==> src/rtl/prim_assembler.sv <==
// prim_assembler
//   Consumer end of the decode stage's primitive stream. Decode cannot be
//   stalled, so every Start/Draw/End event is buffered in a small FIFO. The
//   read side groups the buffered vertices into points, lines, triangles or
//   strip triangles. Each finished primitive goes to the rasterizer over a
//   valid/ready handshake.
// Ports
//   CLOCK_50, Reset         : rising-edge clock, synchronous active-high reset
//   StartPrimitive, PrimitiveType, Draw, Vertex, EndPrimitive : decode events
//   prim_ready / prim_valid : rasterizer handshake
//   prim_type, prim_v0..v2, prim_nverts : emitted primitive (unused slots are 0)
//   fifo_full               : input FIFO full (combinational)
//   overflow, proto_err     : sticky error flags, cleared only by Reset
module prim_assembler #(
    parameter int VERT_W  = 32,
    parameter int FIFO_AW = 3
) (
    input  logic              CLOCK_50,
    input  logic              Reset,
    input  logic              StartPrimitive,
    input  logic [3:0]        PrimitiveType,
    input  logic              Draw,
    input  logic [VERT_W-1:0] Vertex,
    input  logic              EndPrimitive,
    input  logic              prim_ready,
    output logic              prim_valid,
    output logic [3:0]        prim_type,
    output logic [VERT_W-1:0] prim_v0,
    output logic [VERT_W-1:0] prim_v1,
    output logic [VERT_W-1:0] prim_v2,
    output logic [1:0]        prim_nverts,
    output logic              fifo_full,
    output logic              overflow,
    output logic              proto_err
);
    localparam int DEPTH = 1 << FIFO_AW;
    localparam int ENT_W = VERT_W + 7;

    localparam logic [3:0] T_POINTS = 4'd0;
    localparam logic [3:0] T_LINES  = 4'd1;
    localparam logic [3:0] T_TRIS   = 4'd2;
    localparam logic [3:0] T_STRIP  = 4'd3;

    typedef enum logic {IDLE, OPEN} state_e;

    // ---------------- input FIFO ----------------
    logic [ENT_W-1:0]   mem_q [DEPTH];
    logic [FIFO_AW:0]   wr_ptr_q, wr_ptr_d, rd_ptr_q, rd_ptr_d;
    logic               full, empty, push_req, push, pop;
    logic               e_end, e_start, e_draw;
    logic [3:0]         e_type;
    logic [VERT_W-1:0]  e_vert;

    // ---------------- assembly state ----------------
    state_e             state_q, state_d;
    logic [3:0]         type_q, type_d;
    logic [1:0]         cnt_q, cnt_d;
    logic               par_q, par_d;       // parity of n, keeps strip winding once cnt saturates
    logic [VERT_W-1:0]  hist0_q, hist0_d;   // v[n-2]
    logic [VERT_W-1:0]  hist1_q, hist1_d;   // v[n-1]
    logic               emit, perr_set;
    logic [VERT_W-1:0]  ev0, ev1, ev2;
    logic [1:0]         en;

    // ---------------- output register ----------------
    logic               pv_q, pv_d;
    logic [3:0]         pt_q, pt_d;
    logic [VERT_W-1:0]  v0_q, v0_d, v1_q, v1_d, v2_q, v2_d;
    logic [1:0]         nv_q, nv_d;
    logic               ovf_q, ovf_d, perr_q, perr_d;

    always_comb begin
        // An extra MSB on each pointer separates full from empty.
        full     = (wr_ptr_q[FIFO_AW] != rd_ptr_q[FIFO_AW]) &&
                   (wr_ptr_q[FIFO_AW-1:0] == rd_ptr_q[FIFO_AW-1:0]);
        empty    = (wr_ptr_q == rd_ptr_q);
        push_req = StartPrimitive | Draw | EndPrimitive;
        // Fullness is judged before this cycle's pop, so a push into a full
        // FIFO is dropped even if a pop happens at the same edge.
        push     = push_req && !full;
        pop      = !empty && (!pv_q || prim_ready);
        wr_ptr_d = wr_ptr_q + {{FIFO_AW{1'b0}}, push};
        rd_ptr_d = rd_ptr_q + {{FIFO_AW{1'b0}}, pop};
        {e_end, e_start, e_draw, e_type, e_vert} = mem_q[rd_ptr_q[FIFO_AW-1:0]];
    end

    // Sub-events of one entry are applied in order: end, start, draw.
    always_comb begin
        state_d  = state_q;
        type_d   = type_q;
        cnt_d    = cnt_q;
        par_d    = par_q;
        hist0_d  = hist0_q;
        hist1_d  = hist1_q;
        emit     = 1'b0;
        perr_set = 1'b0;
        ev0      = '0;
        ev1      = '0;
        ev2      = '0;
        en       = 2'd0;
        if (pop) begin
            if (e_end) state_d = IDLE;
            if (e_start) begin
                if (state_d == OPEN) perr_set = 1'b1;   // implicit end
                if (e_type > T_STRIP) perr_set = 1'b1;  // its draws get dropped below
                state_d = OPEN;
                type_d  = e_type;
                cnt_d   = 2'd0;
                par_d   = 1'b0;
                hist0_d = '0;
                hist1_d = '0;
            end
            if (e_draw) begin
                if (state_d == IDLE) begin
                    perr_set = 1'b1;
                end else if (type_d <= T_STRIP) begin
                    ev2 = e_vert;
                    case (type_d)
                        T_POINTS: begin
                            emit = 1'b1;
                            ev0  = e_vert;
                            ev2  = '0;
                            en   = 2'd1;
                        end
                        T_LINES: begin
                            ev2 = '0;
                            if (cnt_d == 2'd1) begin
                                emit  = 1'b1;
                                ev0   = hist1_d;
                                ev1   = e_vert;
                                en    = 2'd2;
                                cnt_d = 2'd0;
                            end else begin
                                cnt_d = 2'd1;
                            end
                        end
                        T_TRIS: begin
                            if (cnt_d == 2'd2) begin
                                emit  = 1'b1;
                                ev0   = hist0_d;
                                ev1   = hist1_d;
                                en    = 2'd3;
                                cnt_d = 2'd0;
                            end else begin
                                cnt_d = cnt_d + 2'd1;
                            end
                        end
                        default: begin  // T_STRIP
                            if (cnt_d >= 2'd2) begin
                                emit = 1'b1;
                                ev0  = par_d ? hist1_d : hist0_d;
                                ev1  = par_d ? hist0_d : hist1_d;
                                en   = 2'd3;
                            end
                            if (cnt_d != 2'd3) cnt_d = cnt_d + 2'd1;
                        end
                    endcase
                    if (!emit) ev2 = '0;
                    hist0_d = hist1_d;
                    hist1_d = e_vert;
                    par_d   = ~par_d;
                end
            end
        end
    end

    always_comb begin
        pv_d = pv_q;
        pt_d = pt_q;
        v0_d = v0_q;
        v1_d = v1_q;
        v2_d = v2_q;
        nv_d = nv_q;
        // emit only happens on a pop, which implies the register is free.
        if (emit) begin
            pv_d = 1'b1;
            pt_d = type_d;
            v0_d = ev0;
            v1_d = ev1;
            v2_d = ev2;
            nv_d = en;
        end else if (prim_ready) begin
            pv_d = 1'b0;
        end
        ovf_d  = ovf_q | (push_req & full);
        perr_d = perr_q | perr_set;
    end

    always_ff @(posedge CLOCK_50) begin
        if (push) mem_q[wr_ptr_q[FIFO_AW-1:0]] <= {EndPrimitive, StartPrimitive, Draw, PrimitiveType, Vertex};
    end

    always_ff @(posedge CLOCK_50) begin
        if (Reset) begin
            wr_ptr_q <= '0;
            rd_ptr_q <= '0;
            state_q  <= IDLE;
            type_q   <= '0;
            cnt_q    <= '0;
            par_q    <= 1'b0;
            hist0_q  <= '0;
            hist1_q  <= '0;
            pv_q     <= 1'b0;
            pt_q     <= '0;
            v0_q     <= '0;
            v1_q     <= '0;
            v2_q     <= '0;
            nv_q     <= '0;
            ovf_q    <= 1'b0;
            perr_q   <= 1'b0;
        end else begin
            wr_ptr_q <= wr_ptr_d;
            rd_ptr_q <= rd_ptr_d;
            state_q  <= state_d;
            type_q   <= type_d;
            cnt_q    <= cnt_d;
            par_q    <= par_d;
            hist0_q  <= hist0_d;
            hist1_q  <= hist1_d;
            pv_q     <= pv_d;
            pt_q     <= pt_d;
            v0_q     <= v0_d;
            v1_q     <= v1_d;
            v2_q     <= v2_d;
            nv_q     <= nv_d;
            ovf_q    <= ovf_d;
            perr_q   <= perr_d;
        end
    end

    assign prim_valid  = pv_q;
    assign prim_type   = pt_q;
    assign prim_v0     = v0_q;
    assign prim_v1     = v1_q;
    assign prim_v2     = v2_q;
    assign prim_nverts = nv_q;
    assign fifo_full   = full;
    assign overflow    = ovf_q;
    assign proto_err   = perr_q;
endmodule
==> config.mk <==
export PLATFORM = ihp-sg13g2
export DESIGN_NAME = prim_assembler
export DESIGN_NICKNAME = d
export VERILOG_FILES = /design/src/rtl/prim_assembler.sv
export SDC_FILE = /design/constraint.sdc
export NUM_CORES = 1
export LEC_CHECK = 0
export BUFFER_PORTS_ARGS = -buffer_cell sg13g2_buf_4
export CAP_MARGIN = 20
export CORE_UTILIZATION = 45
export DETAILED_ROUTE_END_ITERATION = 16
export MAX_ROUTING_LAYER = Metal4
export SYNTH_ARGS = -nofsm -noshare
export SYNTH_HDL_FRONTEND = slang
export SYNTH_SLANG_ARGS = --single-unit
==> constraint.sdc <==
create_clock -name CLOCK_50 -period 1.95 [get_ports CLOCK_50]
set_clock_uncertainty 0.1 [all_clocks]
set_input_delay 0.195 -clock CLOCK_50 [delete_from_list [all_inputs] [get_ports CLOCK_50]]
set_output_delay 0.195 -clock CLOCK_50 [all_outputs]
set_load 0.005 [all_outputs]
==> flow_results.org, run 1 <==
** Status
- The flow ran to the end, but the final reports show violations.
- Violated checks :: fanout limit, setup timing

** Logic synthesis
- Mean cell area of the mapped netlist :: between 20 and 25 um2
- Largest family of logic cells by synthesized area :: multiplexers
- The largest total area in the synthesized netlist belongs to dfrbpq_1.
- Area of the mapped netlist :: 0.0431 mm2
- Proportion of synthesized area in mux cells :: a little over a fifth
- Post-synthesis cell type count :: 43
- For this run, the number of Yosys warnings is 1.
- Synthesis produced a netlist whose cell count is about 1.8k.
- The most used flip-flop cell after synthesis is dfrbpq_1.
- After Yosys synthesis, XOR and XNOR cells account for 0.438% of the synthesized area.
- Post-synthesis simple-gate area fraction :: roughly 5.3%
- Share of synthesized area occupied by flip-flops and latches :: a little under three fifths
- Yosys reg bits :: approximately 500
- In this run the biggest area consumer among cell types represents 56.5% of the synthesized area.
- Synthesized-area fraction occupied by ao, oa, aoi and oai cells :: under 10%
- After synthesis, the cell types taking the most area are dfrbpq_1 57%, mux2_1 14%, mux4_1 6.8%, a221oi_1 4.2%, buf_8 2.6%.

** STA
- The worst path uses 105% of the clock period.
- The number of failing hold endpoints at the final stage is 0.
- The number of max-slew violations in the final report is 0.
- In the post-route analysis, the smallest setup slack over all paths is -0.106 ns.
- Unrepaired setup endpoints after global routing :: yes
- Hold_ws :: 0.0920 ns
- Based on the critical path, the design can be clocked at up to ~490 MHz.
- Slew HR :: ~86%
- For the pin with the worst max-slew slack, the measured transition is between 0.3 and 0.4 ns.
- Setup-violating endpoint count in the final report :: 72
- Number of max-fanout violations in the final report :: 1
- Counting I/O delays and the setup requirement, the final critical path takes slightly above 2 ns.
- Setup total negative slack on the finished layout was measured at -2.38 ns.

** GRT
- Wire length of the first global-routing pass :: ~130,000 um
- Across every metal layer, demand over resource in global routing totals between 10% and 20%.
- Via count of the first global-routing pass :: roughly 17k
- Pin count of the biggest net entering global routing :: 17
- Total congestion overflow :: 0
- The initial antenna violation count is 0.

** Layout
- The library cells used most frequently in the layout, excluding fill and tap cells, are 497 x tiehi, 495 x dfrbpq_1, 341 x mux2_1.
- Most common library cell in the layout ignoring fill and taps :: tiehi
- Diodes inserted :: 0
- Cells with a size suffix above 1 make up ~17% of the layout.
- Growth of design area from synthesis to finish :: 26.7%
- Post-route standard cell area excluding fillers :: between 0.05 and 0.06 mm2
- Area taken by flip-flops and latches :: roughly 0.024 mm2
- FILL cells :: between 4k and 5k
- The final layout contains 2,694 nets.
- The multi-input combinational cells in the finished layout cover a total of between 0.015 and 0.02 mm2.

** Die
- N_taps :: 0
- The die covers 0.119 mm2.
- In this run the core area contains between 80 and 90 standard-cell rows.
- Horizontal die dimension :: 344 um
- Number of ports placed on the die boundary :: ~150
- The core region is roughly 0.095 mm2.
- Once the floorplan was initialized, standard cells occupied 45.5% of the core.
- Height of the chip :: 344 um

** Place
- The wire-length estimate of the detail-placed layout is roughly 65,000 um.
- Prior to clock tree synthesis, the placed netlist has a worst setup slack of -0.199 ns.
- Routability-driven placement finished with a final weighted congestion of about 0.6.
- Summing all placed instances gives a cell area of 0.0492 mm2.
- Count of input and output buffers :: 147

** Setup path
- Cell-by-cell listing of the critical path :: buf_8 -> mux4_1 -> mux2_2 -> buf_1 -> nor3_2 -> a21oi_2 -> or4_1 -> buf_8 -> buf_16 -> buf_16 -> a221oi_1 -> a221oi_1
- Data on the critical path arrives at its endpoint at around 2.1 ns.
- Startpoint of the most critical setup path :: rd_ptr_q[2]
- Register-to-register setup slack :: -0.11 ns
- In this run the critical register-to-register path is launched from rd_ptr_q[2].
- In this run the worst path has a maximum fanout of 8.
- On the worst path, the slowest cell contributes a delay of around 0.25 ns.
- STA classifies the critical path startpoint as a flip-flop.
- Setup Crit Path Kind :: flip-flop to flip-flop
- Sort of element at the end of the critical path :: flip-flop
- The worst register-to-register path has a depth of 12.
- Slowest library cell on the worst path :: or4_1
- R2r endpoint :: prim_v0[10]
- For the worst setup path, the data required time is 2.03 ns.
- Capture point of the worst path :: prim_v0[10]

** Power
- In this run switching power makes up between 20% and 30% of total power.
- P_int :: between 0.02 and 0.03 W
- Switch Pwr :: 0.00851 W
- For this design the ratio of total power to cell area is between 600 and 700 mW/mm2.
- The design draws 0.0375 W.
- Combinational logic burns a little over a quarter of the power.
- Part of the total power dissipated in the clock network :: between 20% and 30%
- Sequential share of power :: 48.7%
- Summed over all cells, the static leakage comes to 2960 nW.
- VDD sags by at most 60.6 mV.

** Route
- Dividing the detail-routed wire length by the instance count gives about 32 um.
- Dividing the detail-routed via count by the number of cells gives 6.08.
- Metal3 layer wire length in the routed design :: roughly 39,000 um
- Total wire length after detailed routing :: ~85,000 um
- Before antenna repair, the detailed router went through 5 iterations.
- Top layer in use :: Metal4
- For this run, design rule violations remaining after detail routing come to 0.
- Vias after detailed routing :: approximately 16k
- For this block, wires on Metal2 add up to 43,000 um.
- Metal4 Wirelength :: about 2600 um
- In this run the remaining antenna-violating nets after routing total 0.
- In this run, the number of DRC markers left after iteration 0 of detailed routing was between 800 and 900.

** CTS
- Clock slew seen by the registers of the worst setup and hold paths :: 0.02 ns
- Longest Clk Path Bufs :: 3
- The H-tree was split into 4 levels.
- The clock net in this run drives a total of 497 sinks.
- The number of clock buffers added by TritonCTS is 80.
- Clock Tree Root :: buf_16
- TritonCTS built the clock tree.
- Clock latency on the worst-skew pair, taken at its later pin, is about 0.32 ns.

** Worst hold path
- The min-delay analysis places its worst path in the category primary input to flip-flop.
- Number of cells on the worst hold path :: 3

** Run
- Across the run, the number of max-cap violations was 0.
sequential cells by signal, summed over array words and instances (netlist names):
register     flops
mem_q          312
hist0_q         32
hist1_q         32
prim_v0         32
prim_v1         32
prim_v2         32
prim_type        4
rd_ptr_q         4
type_q           4
wr_ptr_q         4
cnt_q            2
prim_nverts      2
overflow         1
par_q            1
prim_valid       1
proto_err        1
state_q          1
power by group through the flow:
stage	logic [W]	clock network, W	registers [W]
2_1_floorplan	0.00640	0	0.0180
4_1_cts	0.00931	0.00925	0.0183
3_5_place_dp	0.00883	0	0.0184
3_3_place_gp	0.00873	0	0.0183
5_1_grt	0.0108	0.00960	0.0185
6_report	0.0100	0.00918	0.0183
worst min-delay path by stage:
stage / from / to / slack, ns
after global routing: prim_ready / prim_valid / 0.06
after detailed placement: prim_type[2] / prim_type[2] / 0.17
after global placement: prim_type[3] / prim_type[3] / 0.17
after floorplan: prim_type[2] / prim_type[2] / 0.16
after CTS: prim_ready / prim_valid / 0.05
final: prim_ready / prim_valid / 0.09
synthesized netlist by cell type, drive strengths merged, types with 2 or more instances:
cell type,instances
and3,4
buf,214
nand3,70
nor2,122
and2,12
or2,4
o21ai,13
a21oi,20
a221oi,124
a22oi,101
dfrbpq,497
inv,68
nor2b,5
nand2,14
xor2,8
or4,2
nor4,4
or3,2
nor3,13
mux4,77
a21o,6
xnor2,5
mux2,358
nand2b,10
through the flow:
| step | std cells | util, % |
|---|---|---|
| 2_1_floorplan | 2254 | - |
| 3_3_place_gp | 2506 | 52.0 |
| 3_5_place_dp | 2507 | 52.0 |
| 4_1_cts | 2637 | 56.9 |
| 5_1_grt | 2653 | 57.6 |
| 6_report | 2653 | 57.6 |
metal layers:
layer,up-vias,GRT usage (%)
Metal5,-,-
Metal4,0,0.163
Metal3,391,15.3
Metal2,7461,21.7
Metal1,8277,-
repair_timing:
action                                  CTS  global route
hold buffers                             37             0
resized for setup                        51            62
setup buffers                            11            20
endpoints found under the setup margin  113           165
hold endpoints to repair                288             0
pin swaps                                37            57
logic make-up (layout without fill, tap and decap cells):
| logic type | after synthesis | count (layout) |
|---|---|---|
| and+or+nand+nor | 265 | 265 |
| buffers and inverters | 283 | 682 |
| muxes | 435 | 435 |
| xor gates and xnor gates | 13 | 13 |
| AOI/OAI and AO/OA | 264 | 264 |
| other | 1 | 497 |
| DFF | 497 | 497 |
critical path: cells and delay by family, from the launching register on:
family / cells / cell delay [ns]
DFF: 1 / 0.20
AOI/OAI and AO/OA: 3 / 0.32
muxes: 2 / 0.42
buffers and inverters: 5 / 0.50
and+or+nand+nor: 2 / 0.36
layout make-up:
| class | count | share of cell area (%) |
|---|---|---|
| clock buffers | 82 | 6.82 |
| repair buffers | 531 | 13.3 |
| flip-flops and latches | 497 | 44.6 |
| multi-input cells | 977 | 28.0 |
| clock inverters | 1 | 0.00998 |
| inverters | 68 | 0.688 |
| tie cells | 497 | 6.61 |
No activity file was read; power rests on OpenSTA's default activity.
==> run 2, diff against run 1 <==
PLACE_DENSITY_LB_ADDON = 0.25   (was unset)
==> run 2 against run 1 <==
Against the previous run:
- flip-flop and latch count unchanged
- the flow still finishes with violations (fanout limit, setup timing)
- largest power group unchanged
- global-route usage about the same
- routed wire length down 1.1%
==> flow_results.org, run 2 (same netlist as run 1, synthesis figures left out) <==
** Status
- The flow ran to the end, but the final reports show violations.
- The checks that failed: fanout limit, setup timing.

** CTS
- Number of sinks handled by clock tree synthesis :: 497 (unchanged)
- The clock-pin transition on the worst setup and hold timing paths came to 0.02 ns (about the same).
- CTS HTree Levels :: 4 (unchanged)
- Insertion delay of the later-clocked pin in the worst-skew pair :: 0.32 ns (about the same)
- The maximum clock insertion buffer count is 3 (unchanged).
- TritonCTS clock tree :: done
- Clock Tree Root :: buf_16
- Number of buffers created by CTS :: 80 (unchanged)

** STA
- The fmax came to 508 MHz (+4.4%).
- The number of failing hold endpoints at the final stage is 0 (unchanged).
- Unrepaired setup endpoints after global routing :: yes
- Number of max-fanout violations in the final report :: 1 (unchanged)
- The relative max-transition margin came to 86.6% (+0.45 points).
- The share of the clock period used by the worst path after layout is 101% (-4.4 points).
- Tmin final :: 1.97 ns (-0.0867 ns)
- Setup-violating endpoint count in the final report :: 7 (-90%)
- The number of max-slew violations in the final report came to 0 (unchanged).
- The worst setup slack after layout came to -0.0198 ns (+0.0867 ns).
- The slew of the pin with the lowest slew margin was 0.336 ns (-0.0113 ns).

** Die
- N_taps :: 0 (unchanged)
- The row count was 81 (unchanged).
- The total core area came to 0.0946 mm2 (unchanged).
- Number of ports placed on the die boundary :: 148 (unchanged)
- Height of the chip :: 344 um (unchanged)
- The initial core utilization was 45.5% (unchanged).
- The full die area is 0.119 mm2 (unchanged).
- The chip width was 344 um (unchanged).

** Place
- Detailed-placement wirelength estimate :: 63,900 um (-1.3%)
- Global placement routability congestion :: 0.576 (-4.3%)
- Count of input and output buffers :: 147 (unchanged)
- Total placed cells including tap cells :: 2,504 (-0.12%)

** GRT
- The residual overflow from global routing came to 0 (unchanged).
- The global-route wire length before repair is 128,000 um (about the same).
- Via count of the first global-routing pass :: 17.3k (+0.20%)
- Initial antenna violation count :: 0 (unchanged)
- Global-route usage over all layers :: 12.6% (-0.015 points)
- The largest net degree at the start of global routing is 17 (unchanged).

** Worst hold path
- Hold Path Class :: primary input to flip-flop

** Route
- The via-per-instance ratio came to 6.04 (-0.57%).
- The number of remaining DRC errors was 0 (unchanged).
- Number of DRC markers after the initial detailed-route iteration :: 881 (+0.57%)
- First-pass iteration count of the detailed router :: 5 (unchanged)
- The wire length reported by the detailed router was 83,800 um (-1.1%).
- Wire length per cell after detailed routing :: 31.6 um (-0.94%)
- Antenna violation net count after detailed routing :: 0 (unchanged)
- Vias after detailed routing :: 16.0k (-0.68%)

** Setup path
- Data arrival time of the critical path :: 2.06 ns (-0.08 ns)
- The worst path required time is 2.04 ns (about the same).
- The critical path starts at rd_ptr_q[2].
- The maximum fanout count along the critical path is 8 (unchanged).
- Startpoint kind of the worst setup timing path :: flip-flop
- R2r endpoint :: prim_v1[10]
- The worst register-to-register path begins at rd_ptr_q[2].
- Register-to-Register Path Depth :: 11 (-1)
- The slack of the worst reg-to-reg path was -0.02 ns (+0.09 ns).
- Sort of element at the end of the critical path :: flip-flop
- Following the worst setup path forward leads to its endpoint at prim_v1[10].
- The critical path in this run is classified as flip-flop to flip-flop.

** Power
- The static leakage was 2960 nW (-0.17%).
- The power density over the cells was 678 mW/mm2 (-1.3%).
- The largest voltage drop on the vdd net was 17.7 mV (-71%).
- Total chip power :: 0.0369 W (-1.6%)

** Layout
- End-of-flow core utilization :: 57.5% (-0.16 points)
- The ratio of cells with drive above 1 in the final layout was 17.4% (+0.36 points).
- Final Non-Filler Cells :: 2,650 (-0.11%)
- The number of flip-flops under the largest register name came to 312 (unchanged).
- Leaving out fill and tap cells, the most frequent cell in the layout is tiehi.
- The number of nets in the layout is 2,691 (-0.11%).
- Diodes inserted :: 0 (unchanged)
- The top cell types in the final layout, fill and taps aside, are 497 x tiehi, 495 x dfrbpq_1, 341 x mux2_1.
- Growth of design area from synthesis to finish :: 26.3%

** Run
- The reported max-cap violation count was 0 (unchanged).
[run 2: how the worst min path moves through the flow]
stage	cells after the start	from	endpoint	slack, ns
floorplan	1	prim_type[2]	prim_type[2]	0.16
global route	3	prim_ready	prim_valid	0.05
detailed placement	1	prim_type[3]	prim_type[3]	0.17
finish	3	prim_ready	prim_valid	0.09
global placement	1	prim_type[3]	prim_type[3]	0.17
CTS	3	prim_ready	prim_valid	0.03
[run 2: per-layer routing]
layer / track usage, % / part of all wire [%] / up-vias / wire length, um
Metal1: - / - / 8252 / -
Metal2: 21.5 / 51 / 7437 / 43100
Metal3: 15.3 / 46 / 330 / 38800
Metal4: 0.170 / 2.3 / 0 / 1950
Metal5: - / 0 / - / 0
[run 2: cell type report]
cell class | instances | area, um2
fillers | 4646 | 40200
clock buffers | 82 | 3720
inverters | 68 | 376
multi-input cells | 977 | 15300
repair buffers | 528 | 7070
tie cells | 497 | 3610
clock inverters | 1 | 5.44
flip-flops and latches | 497 | 24400
[run 2: critical path: stages (launching register included)]
cell and delay, ns:
dfrbpq_2 0.21, buf_16 0.09, mux4_1 0.22, mux2_2 0.20, buf_8 0.11, buf_2 0.07, o21ai_1 0.15, a21oi_2 0.06
mux2_2 0.23, a221oi_1 0.17, buf_2 0.13, o21ai_1 0.10
[run 2: power breakdown]
group / switching [W] / internal (W) / total [W]
Sequential: 0.000973 / 0.0173 / 0.0183
Combinational: 0.00436 / 0.00510 / 0.00946
Clock: 0.00306 / 0.00611 / 0.00917
[run 2: repair_timing]
item,CTS,global route
setup buffers,12,14
setup endpoints to repair,137,290
endpoints found under the hold margin,292,0
pin swaps,11,62
hold buffers,37,0
gates resized for setup,31,85
[run 2: per-stage QoR]
step | area (um2) | hold slack [ns] | setup slack (ns) | TNS (ns)
3_5_place_dp | 49200 | 0.173 | -0.184 | -5.07
4_1_cts | 53900 | 0.0267 | -0.0113 | -0.0113
6_report | 54400 | 0.0903 | -0.0198 | -0.0684
3_3_place_gp | 49200 | 0.170 | -0.00309 | -0.00309
2_1_floorplan | 46700 | 0.163 | 0.170 | 0
5_1_grt | 54400 | 0.0474 | -0.139 | -5.61
==> run 3, diff against run 2 <==
CELL_PAD_IN_SITES_DETAIL_PLACEMENT = 0   (was unset)
CELL_PAD_IN_SITES_GLOBAL_PLACEMENT = 2   (was unset)
==> run 3 against run 2 <==
Against the previous run:
- the flow still finishes with violations (fanout limit, setup timing)
- critical path depth rose by 1
- core utilization rose by 0.16 points
- setup slack improved by 0.0037 ns
- clock-buffer cell count did not move
- maximum frequency rose by 0.19%
- design area rose by 0.28%
==> flow_results.org, run 3 (same netlist as run 1, synthesis figures left out) <==
** Route
- The routed length on Metal3 is 39,700 um (+2.3%).
- Top layer in use :: Metal4
- The wire length reported by the detailed router is 84,900 um (+1.3%).
- The number of iterations in the first detailed-routing pass was 5 (unchanged).
- The amount of wire on Metal4 after detailed routing was 1430 um (-27%).
- Number of DRC markers after the initial detailed-route iteration :: 751 (-15%)
- The average routed wire per standard cell is 31.9 um (+0.87%).
- The detailed-route via count is 16.0k (-0.22%).
- Number of remaining DRC errors :: 0 (unchanged)
- The wire length on Metal2 was 43,800 um (+1.6%).
- The via-per-instance ratio was 6.01 (-0.64%).
- The number of nets still failing antenna checks after routing came to 0 (unchanged).

** Die
- Initial Util :: 45.5% (unchanged)
- Core box area :: 0.0946 mm2 (unchanged)
- The chip width was 344 um (unchanged).
- The y dimension of the die was 344 um (unchanged).
- The number of primary I/O pins was 148 (unchanged).
- The tapcell count is 0 (unchanged).
- The full die area came to 0.119 mm2 (unchanged).
- Row count :: 81 (unchanged)

** Layout
- Commonest non-fill, non-tap cells in the layout :: 497 x tiehi, 495 x dfrbpq_1, 340 x mux2_1
- The number of fill cells in the layout came to 4,714 (+1.5%).
- End-of-flow core utilization :: 57.6% (+0.16 points)
- The antenna diode count came to 0 (unchanged).
- Compared with the post-synthesis result, the final layout area differs by 26.7%.
- The number of nets in the layout was 2,702 (+0.41%).
- The number of flip-flops under the largest register name is 312 (unchanged).
- Share of cells above drive strength 1 :: 17.5% (+0.15 points)
- Area taken by flip-flops and latches :: 0.0244 mm2 (unchanged)
- Most common library cell in the layout ignoring fill and taps :: tiehi
- Area taken by multi-input logic gates :: 0.0153 mm2 (-0.19%)
- Post-route standard cell area excluding fillers :: 0.0546 mm2 (+0.28%)

** STA
- The slew of the pin with the lowest slew margin came to 0.369 ns (+0.0327 ns).
- Setup repair after global routing could not meet its margin everywhere.
- The worst setup slack after layout was -0.0160 ns (+0.00373 ns).
- The share of the clock period used by the worst path after layout is 101% (-0.19 points).
- Final number of hold-violating endpoints :: 0 (unchanged)
- The relative max-transition margin is 85.3% (-1.3 points).
- Number of max-fanout violations in the final report :: 1 (unchanged)
- The number of max-slew violations in the final report is 0 (unchanged).
- Tmin final :: 1.97 ns (-0.00373 ns)
- The fmax is 509 MHz (+0.19%).
- Setup-violating endpoint count in the final report :: 2 (-5)

** CTS
- Number of sinks handled by clock tree synthesis :: 497 (unchanged)
- Number of buffers created by CTS :: 80 (unchanged)
- Clock tree synthesis selected as its root buffer the cell buf_16.
- The worst-skew pair later-pin latency is 0.33 ns (about the same).
- TritonCTS clock tree :: done
- The maximum clock insertion buffer count was 3 (unchanged).
- The clock-pin transition on the worst setup and hold timing paths was 0.02 ns (about the same).
- The CTS H-tree depth was 4 (unchanged).

** Run
- The reported max-cap violation count came to 0 (unchanged).

** Setup path
- Setup Crit Path Kind :: flip-flop to flip-flop
- Critical path data required time :: 2.05 ns (about the same)
- Data arrival time of the critical path :: 2.06 ns (about the same)
- The signal on the critical path passes through buf_8 -> mux4_1 -> mux2_2 -> nor2_2 -> buf_1 -> a21oi_2 -> or4_1 -> buf_8 -> buf_8 -> buf_4 -> nand3b_1 -> o21ai_1.
- The worst setup path is launched from a flip-flop.
- The cell that appears most often on the critical path is buf_8.
- The maximum fanout count along the critical path was 8 (unchanged).
- Highest cell delay on the worst timing path :: 0.26 ns (+0.03 ns)
- For this design, the slowest cell found on the critical path is or4_1.
- Sort of element at the end of the critical path :: flip-flop

** Power
- PD cells :: 689 mW/mm2 (+1.6%)
- The largest voltage drop on the vdd net came to 10.4 mV (-41%).
- The static leakage was 2930 nW (-0.78%).

** GRT
- The combined global-route utilization of all metal layers was 12.9% (+0.30 points).
- The initial antenna violation count is 0 (unchanged).
- The largest net degree at the start of global routing was 17 (unchanged).
- The residual overflow from global routing was 0 (unchanged).
- The global-route wire length before repair is 129,000 um (+1.0%).
- The via count of the first global-routing pass came to 17.6k (+1.3%).

** Place
- Count of input and output buffers :: 147 (unchanged)
- Global placement routability congestion :: 0.571 (-0.94%)
- The detailed placer's ending HPWL is 64,700 um (+1.3%).
- Cell Area, Placed :: 0.0496 mm2 (+0.71%)
- Placement Setup Slack :: -0.110 ns (+0.0742 ns)

** Status
- Violated checks :: fanout limit, setup timing
- Outcome :: complete, but fails checks

** Worst hold path
- The path class of the tightest hold or removal check is primary input to flip-flop.
run 3: cell count changes in the layout (fill, tap and decap cells not counted), moves of 2 or more:
cell	before	now
buf_2	50	59
nor2_2	11	9
nand2_2	3	1
buf_8	65	77
nor2_1	111	113
nand2_1	11	13
buf_4	204	195
run 3: path summary, 6_finish.rpt:
kind	from	to	slack [ns]	cells after the start
setup reg to reg	rd_ptr_q[2]	prim_v1[10]	-0.02	12
setup / recovery	rd_ptr_q[2]	prim_v1[10]	-0.02	12
hold / removal	Reset	prim_v1[10]	0.07	4
hold reg to reg	prim_type[2]	prim_type[2]	0.17	1
run 3: worst max-delay path, delay by kind of cell, from the launching register on:
kind | cells | cell delay, ns
AOI/OAI and AO/OA | 2 | 0.16
buffers and inverters | 5 | 0.46
DFF | 1 | 0.20
muxes | 2 | 0.38
and+or+nand+nor | 3 | 0.52
run 3: area by class of cell:
class | instances | share of cell area (%)
Clock buffer | 82 | 6.82
Clock inverter | 1 | 0.00998
Inverter | 68 | 0.688
Multi-Input combinational cell | 977 | 28.0
Sequential cell | 497 | 44.6
Tie cell | 497 | 6.61
Timing Repair Buffer | 539 | 13.3
run 3: layer usage:
layer | GRT usage, % | vias up
Metal1 | - | 8287
Metal2 | 21.8 | 7461
Metal3 | 15.9 | 235
Metal4 | 0.121 | 0
Metal5 | - | -
run 3: timing repair:
item / in CTS / in global routing
hold endpoints to repair: 288 / 0
pin swaps: 4 / 65
setup buffers: 3 / 16
gates resized for setup: 11 / 87
endpoints found under the setup margin: 78 / 284
hold buffers: 36 / 0
cloned: 0 / 0
run 3: stage by stage:
step                      hold slack [ns]  setup TNS, ns  instances  power (W)
after floorplan                     0.163              0       2254     0.0243
after global placement              0.169         -0.419       2522     0.0277
after detailed placement            0.169          -2.51       2523     0.0278
after CTS                         0.00995              0       2645     0.0372
after global routing               0.0393          -5.63       2661     0.0391
final                              0.0728        -0.0279       2661     0.0376
run 3: where the power goes:
part,internal (W),switching [W]
combinational,0.00565,0.00445
sequential,0.0173,0.000970
clock,0.00611,0.00310
total,0.0290,0.00853
